[config.mk]
export PLATFORM = asap7
export DESIGN_NAME = systolic_os_sequencer
export DESIGN_NICKNAME = d
export VERILOG_FILES = /design/src/rtl/systolic_os_sequencer.sv
export SDC_FILE = /design/constraint.sdc
export NUM_CORES = 1
export LEC_CHECK = 0
export BUFFER_PORTS_ARGS = -buffer_cell BUFx2_ASAP7_75t_R
export CORE_ASPECT_RATIO = 1.4
export CORE_MARGIN = 2
export CORE_UTILIZATION = 29
export CORNER = BC
export DETAILED_ROUTE_END_ITERATION = 6
export GPL_TIMING_DRIVEN = 0
export SYNTH_ARGS = -nofsm -noshare
export SYNTH_HDL_FRONTEND = slang
export SYNTH_SLANG_ARGS = --single-unit
export TNS_END_PERCENT = 10
[constraint.sdc]
# times in ps, capacitances in fF
create_clock -name clk -period 875 [get_ports clk]
set_input_delay 43.75 -clock clk [delete_from_list [all_inputs] [get_ports clk]]
set_output_delay 43.75 -clock clk [all_outputs]
set_load 2 [all_outputs]
[src/rtl/systolic_os_sequencer.sv]
// systolic_os_sequencer: tile-loop control sequencer for the systolic_system output-stationary datapath
// Ports:
//   clk, reset (sync, active-low)
//   start, K, tile_rows, tile_cols, num_row_tiles, num_col_tiles, bias_en : job config, sampled in IDLE
//   bias_valid, bias_data -> bias_ready : bias word stream, replayed as w_en_bias/w_index_bias/w_data_bias
//   hold : stall at tile boundary; abort : return to IDLE
//   mode, a_buf_on, w_buf_on, a/w/o_base_addr, a_num_rows, w_num_cols, operation_signal_in, o_ag_o_on : datapath controls
//   busy, done, err : status
module systolic_os_sequencer #(
    parameter int ARRAY_N      = 16,
    parameter int ARRAY_M      = 16,
    parameter int PE_OUT_WIDTH = 32,
    parameter int ADDR_WIDTH   = 10,
    parameter int OBUF_DELAY   = 0
) (
    input  logic                       clk,
    input  logic                       reset,
    input  logic                       start,
    input  logic [31:0]                K,
    input  logic [$clog2(ARRAY_N):0]   tile_rows,
    input  logic [$clog2(ARRAY_M):0]   tile_cols,
    input  logic [7:0]                 num_row_tiles,
    input  logic [7:0]                 num_col_tiles,
    input  logic                       bias_en,
    input  logic                       bias_valid,
    input  logic [PE_OUT_WIDTH-1:0]    bias_data,
    output logic                       bias_ready,
    input  logic                       hold,
    input  logic                       abort,
    output logic                       mode,
    output logic                       a_buf_on,
    output logic                       w_buf_on,
    output logic [ADDR_WIDTH-1:0]      a_base_addr,
    output logic [ADDR_WIDTH-1:0]      w_base_addr,
    output logic [ADDR_WIDTH-1:0]      o_base_addr,
    output logic [$clog2(ARRAY_N):0]   a_num_rows,
    output logic [$clog2(ARRAY_M):0]   w_num_cols,
    output logic [2:0]                 operation_signal_in,
    output logic [$clog2(ARRAY_M):0]   w_index_bias,
    output logic [PE_OUT_WIDTH-1:0]    w_data_bias,
    output logic                       w_en_bias,
    output logic                       o_ag_o_on,
    output logic                       busy,
    output logic                       done,
    output logic                       err
);
    localparam int CW = $clog2(ARRAY_M) + 1;
    localparam int AW = ADDR_WIDTH;

    typedef enum logic [2:0] {IDLE, BIAS, FEED, FLUSH, DRAIN_WAIT, DRAIN_STORE, NEXT, DONE} state_t;

    state_t          state_q, state_d, feed_entry;
    logic [31:0]     cnt_q, k_q, rows32, cols32, flush_len, dw_len, ds_len;
    logic [7:0]      nrt_q, nct_q, row_idx, col_idx;
    logic [CW-1:0]   bias_cnt;
    logic            illegal, bias_acc, last_tile;

    // a_num_rows / w_num_cols double as the latched tile shape
    assign rows32     = 32'(a_num_rows);
    assign cols32     = 32'(w_num_cols);
    assign flush_len  = rows32 + cols32 - 32'd1;
    assign dw_len     = (rows32 + 32'd1 >= 32'(ARRAY_N)) ? 32'd0 : 32'(ARRAY_N) - rows32 - 32'd1;
    assign ds_len     = rows32 + 32'd1 + 32'(OBUF_DELAY);
    assign feed_entry = (k_q == 32'd0) ? FLUSH : FEED;
    assign last_tile  = (row_idx == nrt_q - 8'd1) && (col_idx == nct_q - 8'd1);
    assign bias_acc   = (state_q == BIAS) && bias_valid && !abort;
    assign illegal    = (tile_rows == '0) || (tile_cols == '0) || (num_row_tiles == 8'd0) ||
                        (num_col_tiles == 8'd0) || (32'(tile_rows) > 32'(ARRAY_N)) ||
                        (32'(tile_cols) > 32'(ARRAY_M));

    // cnt_q restarts at 0 on every state change, so a phase of length L ends at cnt_q == L-1;
    // zero-length phases are never entered
    always_comb begin
        state_d = state_q;
        case (state_q)
            IDLE:        if (start && !illegal) state_d = bias_en ? BIAS : ((K == 32'd0) ? FLUSH : FEED);
            BIAS:        if (bias_acc && bias_cnt == CW'(ARRAY_M - 1)) state_d = feed_entry;
            FEED:        if (cnt_q == k_q - 32'd1) state_d = FLUSH;
            FLUSH:       if (cnt_q == flush_len - 32'd1) state_d = (dw_len == 32'd0) ? DRAIN_STORE : DRAIN_WAIT;
            DRAIN_WAIT:  if (cnt_q == dw_len - 32'd1) state_d = DRAIN_STORE;
            DRAIN_STORE: if (cnt_q == ds_len - 32'd1) state_d = NEXT;
            NEXT:        if (!hold) state_d = last_tile ? DONE : feed_entry;
            DONE:        state_d = IDLE;
            default:     state_d = IDLE;
        endcase
        if (state_q != IDLE && abort) state_d = IDLE;
    end

    always_ff @(posedge clk) begin
        if (!reset) begin
            state_q             <= IDLE;
            cnt_q               <= '0;
            k_q                 <= '0;
            nrt_q               <= '0;
            nct_q               <= '0;
            row_idx             <= '0;
            col_idx             <= '0;
            bias_cnt            <= '0;
            mode                <= 1'b0;
            busy                <= 1'b0;
            bias_ready          <= 1'b0;
            a_buf_on            <= 1'b0;
            w_buf_on            <= 1'b0;
            operation_signal_in <= 3'b000;
            o_ag_o_on           <= 1'b0;
            done                <= 1'b0;
            err                 <= 1'b0;
            w_en_bias           <= 1'b0;
            w_index_bias        <= '0;
            w_data_bias         <= '0;
            a_num_rows          <= '0;
            w_num_cols          <= '0;
            a_base_addr         <= '0;
            w_base_addr         <= '0;
            o_base_addr         <= '0;
        end else begin
            state_q             <= state_d;
            cnt_q               <= (state_d != state_q) ? 32'd0 : cnt_q + 32'd1;
            bias_cnt            <= (state_d != BIAS) ? '0 : bias_cnt + CW'(bias_acc);
            mode                <= state_d != IDLE;
            busy                <= state_d != IDLE;
            bias_ready          <= state_d == BIAS;
            a_buf_on            <= state_d == FEED;
            w_buf_on            <= state_d == FEED;
            operation_signal_in <= (state_d == FEED || state_d == FLUSH) ? 3'b100 :
                                   (state_d == DRAIN_WAIT || state_d == DRAIN_STORE) ? 3'b110 : 3'b000;
            o_ag_o_on           <= state_d == DRAIN_STORE;
            done                <= state_d == DONE;
            err                 <= (state_q == IDLE) && start && illegal;
            w_en_bias           <= bias_acc;
            w_index_bias        <= bias_acc ? bias_cnt : '0;
            w_data_bias         <= bias_acc ? bias_data : '0;
            if (state_d == IDLE) begin
                a_num_rows  <= '0;
                w_num_cols  <= '0;
                row_idx     <= '0;
                col_idx     <= '0;
                a_base_addr <= '0;
                w_base_addr <= '0;
                o_base_addr <= '0;
            end else if (state_q == IDLE) begin
                k_q        <= K;
                a_num_rows <= tile_rows;
                w_num_cols <= tile_cols;
                nrt_q      <= num_row_tiles;
                nct_q      <= num_col_tiles;
            end else if (state_q == NEXT && state_d != NEXT) begin
                o_base_addr <= o_base_addr + AW'(a_num_rows);
                if (col_idx < nct_q - 8'd1) begin
                    col_idx     <= col_idx + 8'd1;
                    w_base_addr <= w_base_addr + k_q[AW-1:0];
                end else begin
                    col_idx     <= '0;
                    w_base_addr <= '0;
                    row_idx     <= row_idx + 8'd1;
                    a_base_addr <= a_base_addr + k_q[AW-1:0];
                end
            end
        end
    end
endmodule

==> impl_results.md, run 1 <==
* CTS sink cnt at 190
* Syn Area/Cell at 0.128 sq um
* Relative slew slack at 77.6%
* CP required at 928 ps
* CP max FO at 10
* TritonCTS Buffers at 17
* Fmax at 2010 MHz
* Synth area leaders: DFFHQNx1, XNOR2x2, OA211x2
* Clock-pin transition on the worst setup and hold timing paths at 12 ps
* Router iterations before antenna repair at 4
* Min cycle time layout at 498 ps
* Worst R2R Path Depth at 16
* DP HPWL at 3.97 mm
* Hold path cells at 3
* Number of diodes at 0
* Post-route ant nets at 0
* WL final at 4.96 mm
* Async set-or-reset flop fraction in the synthesized netlist at 0%
* Pre-CTS WS at 377 ps
* Drt wl/cell at 2.58 microns
* Maximum vdd drop at 2060 uV
* Remaining Overflow, GRT at 0
* CP startpoint: w_num_cols[1]
* Pwr dens at 4330 mW/mm^2
* Filler instances at 2782
* Fraction of layout cells with a size suffix above 1 at 44.5%
* Setup WS post-layout at 377 ps
* Post-synth top area cell: DFFHQNx1
* Layout Nets at 1807
* Yosys top cell area share at 31.0%
* H-tree depth at 4
* Critical Path Sink Type: register
* Worst-margin pin slew at 71.7 ps
* Reg2reg end: w_base_addr[8]
* Layout area overhead at 19.6%
* # rows at 108
* IO buf count at 184
* CTS tree: built
* DP Cell Count at 1798
* Final period util at 56.9%
* Die Footprint at 834 sq um
* Max Cap Viol at 0
* Initial Utilization at 29.3%
* Routability Congestion at 0.606
* Pin count of the biggest net entering global routing at 19
* Most numerous cell in the Yosys netlist: DFFHQNx1
* Post-cts sizing count at 0
* Clock tree buffer depth at 2
* RR Startpoint: w_num_cols[1]
* Crit path kind: register to register
* Vias/cell at 7.16
* Hold Crit Start: bias_data[7]
* DR vias at 13800
* WHS Endpoint: w_data_bias[7]
* Die Y at 33.4 microns
* Fin Hold WS at 4.02 ps
* #FFs+latches synth at 190
* Core Region at 609 sq um
* GRT Total Usage at 7.03%
* M4 routed WL at 402 microns
* M3 wire length at 2.63 mm
* Later-pin clock latency in the skew report at 66 ps
* Vias in the first global route at 12900
* Primary FF master, synth: DFFHQNx1
* Setup tns final at 0 ps
* List of most frequent post-synthesis cells: DFFHQNx1, INVx1, XNOR2x2
* Worst EP arrival at 550 ps
* Mapped Cells at 1398
* Pwr Total at 0.925 mW
* R2r setup slk at 377 ps
* Non-filler cells, final at 1925
* Post-route DRC at 0
* Starting DRT DRC Count at 293
* Top Ports at 186
* Register area share after synthesis at 31.0%
* Worst Setup Start Kind: register
* Outcome: finished, final reports clean
* RSZ-0062 raised after global routing: false
* # setup viols final at 0
* Synth Cell Area at 179 sq um
* Syn. warnings at 1
* Root Buffer: BUFx8
* WL M2 at 1.70 mm
* Clock skew at 11.9 ps
* Max-slew violations at 0
* Fin. Hold Viols at 0
* HP Class: input pin to register
* First-pass GRT wire length at 7.30 mm
* Leakage at 146 nW
* Mapped Nets at 1509
* Die Wd at 25.0 microns
* Post-synth cell types at 45
-- sequential cells by signal, summed over array words and instances (netlist names) --
| name | flops |
|---|---|
| done | 1 |
| bias_ready | 1 |
| w_en_bias | 1 |
| w_buf_on | 1 |
| busy | 1 |
| k_q | 32 |
| col_idx | 8 |
| nct_q | 8 |
| err | 1 |
| o_ag_o_on | 1 |
| nrt_q | 8 |
| state_q | 3 |
| w_index_bias | 5 |
| a_base_addr | 10 |
| w_base_addr | 10 |
| o_base_addr | 10 |
| bias_cnt | 5 |
| a_num_rows | 5 |
| w_data_bias | 32 |
| operation_signal_in | 2 |
| w_num_cols | 5 |
| cnt_q | 32 |
| row_idx | 8 |
-- cell usage in the layout, fill, tap and decap left out, drive strengths merged, types with 2 or more instances in the layout --
cell type and count:
BUF 396, DFFHQN 190, INV 178, AND3 103, XNOR2 93, NAND2 92, OA211 75, OR3 74
NOR2 65, AND2 46, AND4 41, AO21 40, OR4 38, OA21 38, XOR2 26, OR5 26
AOI21 23, OAI21 21, OR2 19, MAJ 16, FA 14, NAND3 14, AND5 14, AOI211 11
AO31 10, AO32 8, NOR3 8, OA31 7, AO221 4, OA22 4, AO22 4, OAI22 3
CKINVDC 3, AO211 2
-- worst max-delay path, stage by stage (launching register included) --
cell and delay [ps]:
DFFHQNx1 35, BUFx2 24, XOR2x2 31, OR2x2 16
FAx1 56, OR3x1 37, XOR2x2 28, XNOR2x2 24
OR4x1 25, AO221x1 32, AO21x1 25, AOI21x1 19
AOI211x1 16, BUFx2 30, BUFx2 30, OR5x1 37
AOI21x1 9
-- per-stage QoR --
step                      instance area, sq um  util (%)
after floorplan                            179         -
after global placement                     198      32.6
after detailed placement                   198      32.6
after CTS                                  214      35.1
after global routing                       214      35.1
final                                      214      35.1
-- where the power goes --
group | internal (mW) | leakage [nW] | switching [mW]
Clock | 0.228 | 7.68 | 0.159
Combinational | 0.104 | 107 | 0.0874
Sequential | 0.338 | 31.3 | 0.00916
-- cell type report --
type | count | area, sq um | share of cell area [%]
Buffer | 96 | 7.84 | 3.67
Clock buffer | 21 | 6.53 | 3.05
Clock inverter | 11 | 1.94 | 0.907
Inverter | 170 | 7.48 | 3.50
Multi-Input combinational cell | 941 | 108 | 50.5
Sequential cell | 190 | 55.4 | 25.9
Tap cell | 216 | 6.30 | 2.95
Tie cell | 1 | 0.0437 | 0.0205
Timing Repair Buffer | 279 | 20.3 | 9.51
-- layer usage --
layer | track usage, % | vias up | part of all wire [%]
M2 | 13.4 | 7539 | 34
M4 | 2.15 | 134 | 8.1
M7 | 0.0199 | - | 0
M1 | - | 5396 | -
M6 | 0 | 0 | 0
M5 | 2.58 | 2 | 4.5
M3 | 15.8 | 711 | 53
-- what timing repair did --
item                                   CTS  global route
hold buffers                            95             0
setup buffers                            0             0
endpoints found under the hold margin   81             0
-- cell families after synthesis --
| group | count (synthesis) | synth area share, % |
|---|---|---|
| AO/OA/AOI/OAI | 252 | 17.3 |
| other | 1 | 0.0245 |
| AND/OR/NAND/NOR | 540 | 29.7 |
| flip-flops | 190 | 31.0 |
| adder cells (fa/ha/maj) | 30 | 2.77 |
| buffers and inverters | 266 | 8.57 |
| XOR/XNOR | 119 | 10.7 |
-- how the worst max path moves through the flow --
stage,to,slack [ps],cells after the start
floorplan,col_idx[4],422,16
global placement,col_idx[4],378,16
detailed placement,col_idx[4],377,16
CTS,w_base_addr[5],374,16
global route,w_base_addr[5],360,16
finish,w_base_addr[8],377,16
(Power assumes the default switching activity.)
==> inputs of run 2 (changes only) <==
==> constraint.sdc (replaced) <==
# times in ps, capacitances in fF
create_clock -name clk -period 410 [get_ports clk]
set_input_delay 20.5 -clock clk [delete_from_list [all_inputs] [get_ports clk]]
set_output_delay 20.5 -clock clk [all_outputs]
set_load 2 [all_outputs]
==> impl_results.md, run 2 (synthesis results as in run 1) <==
* Remaining Overflow, GRT at 0
* Most frequent cells in the layout: BUFx2, DFFHQNx1, INVx1, XNOR2x2, NAND2x1
* Final period util at 103%
* FF/Latch Area at 55.5 sq um
* Max-slew violations at 0
* Number of diodes at 0
* Setup WS post-layout at -11.1 ps
* Worst EP arrival at 474 ps
* Crit path kind: register to register
* Layout Nets at 2018
* TritonCTS Buffers at 17
* CP max FO at 5
* Clock skew at 7.42 ps
* Vias/cell at 6.95
* Filler instances at 2762
* DR vias at 14800
* Top Registers: cnt_q x32, k_q x32, w_data_bias x32
* Post-route ant nets at 0
* Leakage at 164 nW
* Min cycle time layout at 421 ps
* # setup viols final at 42
* Post-layout util at 38.1%
* Drt wl/cell at 2.47 microns
* Routability Congestion at 0.593
* M3 wire length at 2.84 mm
* HP Class: input pin to register
* Failing checks: negative setup slack
* Top Ports at 186
* Worst Setup Start Kind: register
* Maximum vdd drop at 5270 uV
* Die Wd at 25.0 microns
* Outcome: finished, violations left
* Post-place instance area at 199 sq um
* Vias in the first global route at 14100
* IO buf count at 184
* Fmax at 2370 MHz
* Fin. Hold Viols at 0
* Router iterations before antenna repair at 4
* Clock tree buffer depth at 2
* CP required at 463 ps
* DP HPWL at 3.97 mm
* WL M2 at 1.81 mm
* Pre-CTS WS at -67.0 ps
* Starting DRT DRC Count at 263
* Pwr dens at 8760 mW/mm^2
* Clock-pin transition on the worst setup and hold timing paths at 12 ps
* M4 routed WL at 399 microns
* Commonest non-fill, non-tap cell in the layout: BUFx2
* Fraction of layout cells with a size suffix above 1 at 51.8%
* Die Footprint at 834 sq um
* H-tree depth at 4
* # rows at 108
* Pin count of the biggest net entering global routing at 18
* Initial Utilization at 29.3%
* Later-pin clock latency in the skew report at 64 ps
* Layout area overhead at 29.8%
* Die Y at 33.4 microns
* CTS tree: built
* GRT Total Usage at 7.48%
* Critical Path Sink Type: register
* Relative slew slack at 83.3%
* WL final at 5.27 mm
* First-pass GRT wire length at 7.79 mm
* Core Region at 609 sq um
* Multi-input gate area at 109 sq um
* Max Cap Viol at 0
* Root Buffer: BUFx8
* Design area at 232 sq um
* Worst-margin pin slew at 53.6 ps
* CTS sink cnt at 190
* Post-route DRC at 0
* RSZ-0062 raised after global routing: true
-- run 2: cell types whose count changed in the layout (fill, tap and decap cells not counted), moves of 3 or more --
cell	previous run	this run
BUFx2	365	524
BUFx3	4	37
BUFx6f	3	19
DFFHQNx1	190	182
DFFHQNx2	0	8
BUFx4f	1	5
AND3x1	92	89
CKINVDCx6p67	0	3
-- run 2: layout make-up --
class / count / share of cell area [%]
inverters: 170 / 3.24
well taps: 216 / 2.72
tie cells: 1 / 0.0189
flip-flops and latches: 190 / 23.9
clock inverters: 9 / 0.717
clock buffers: 23 / 2.95
plain buffers: 94 / 3.72
repair buffers: 492 / 15.8
multi-input cells: 941 / 46.8
-- run 2: worst paths after layout --
| kind | from | end | slack [ps] | cells past startpoint |
|---|---|---|---|---|
| setup / recovery | w_num_cols[1] | col_idx[2] | -11 | 15 |
| hold / removal | bias_data[22] | w_data_bias[22] | 4 | 5 |
| setup reg to reg | w_num_cols[1] | col_idx[2] | -11 | 15 |
| hold reg to reg | bias_cnt[2] | w_index_bias[2] | 40 | 1 |
-- run 2: worst max-delay path: stages (launching register included) --
cell and delay (ps):
DFFHQNx1 45, XOR2x2 30, OR2x2 16, FAx1 39, OR3x1 29, XOR2x2 26, XNOR2x2 24, OR4x1 22
AO221x2 31, AO21x2 23, AO221x1 29, AOI211x1 20, BUFx3 22, BUFx6f 16, OA21x2 16, OA31x2 19
-- run 2: timing repair --
action / 4_1_cts / 5_1_grt
setup endpoints to repair: 95 / 90
gates resized for setup: 49 / 21
hold endpoints to repair: 98 / 0
setup buffers: 30 / 2
hold buffers: 273 / 0
gates cloned: 3 / 0
pin swaps: 38 / 23
-- run 2: power by group --
| part | switching [mW] | internal, mW | leakage (nW) |
|---|---|---|---|
| Sequential | 0.0170 | 0.722 | 31.6 |
| Clock | 0.333 | 0.500 | 7.71 |
| Combinational | 0.201 | 0.258 | 124 |
-- run 2: per-layer routing --
metal	track usage (%)	vias to the layer above	share of wire [%]
M3	17.0	705	54
M2	14.2	8167	34
M5	2.53	7	4.1
M1	-	5817	-
M4	2.06	139	7.6
M6	0.0149	4	0.038
M7	0.106	-	0.17
-- run 2: per-stage QoR --
stage               hold WS, ps  std cells  TNS [ps]  power (mW)
floorplan                  20.0       1398     -1711        1.08
global placement           32.6       1798     -4951        1.15
detailed placement         32.8       1798     -4715        1.15
CTS                     0.00724       2135      -476        2.03
global route               1.07       2136      -941        2.08
finish                     4.24       2136      -287        2.03
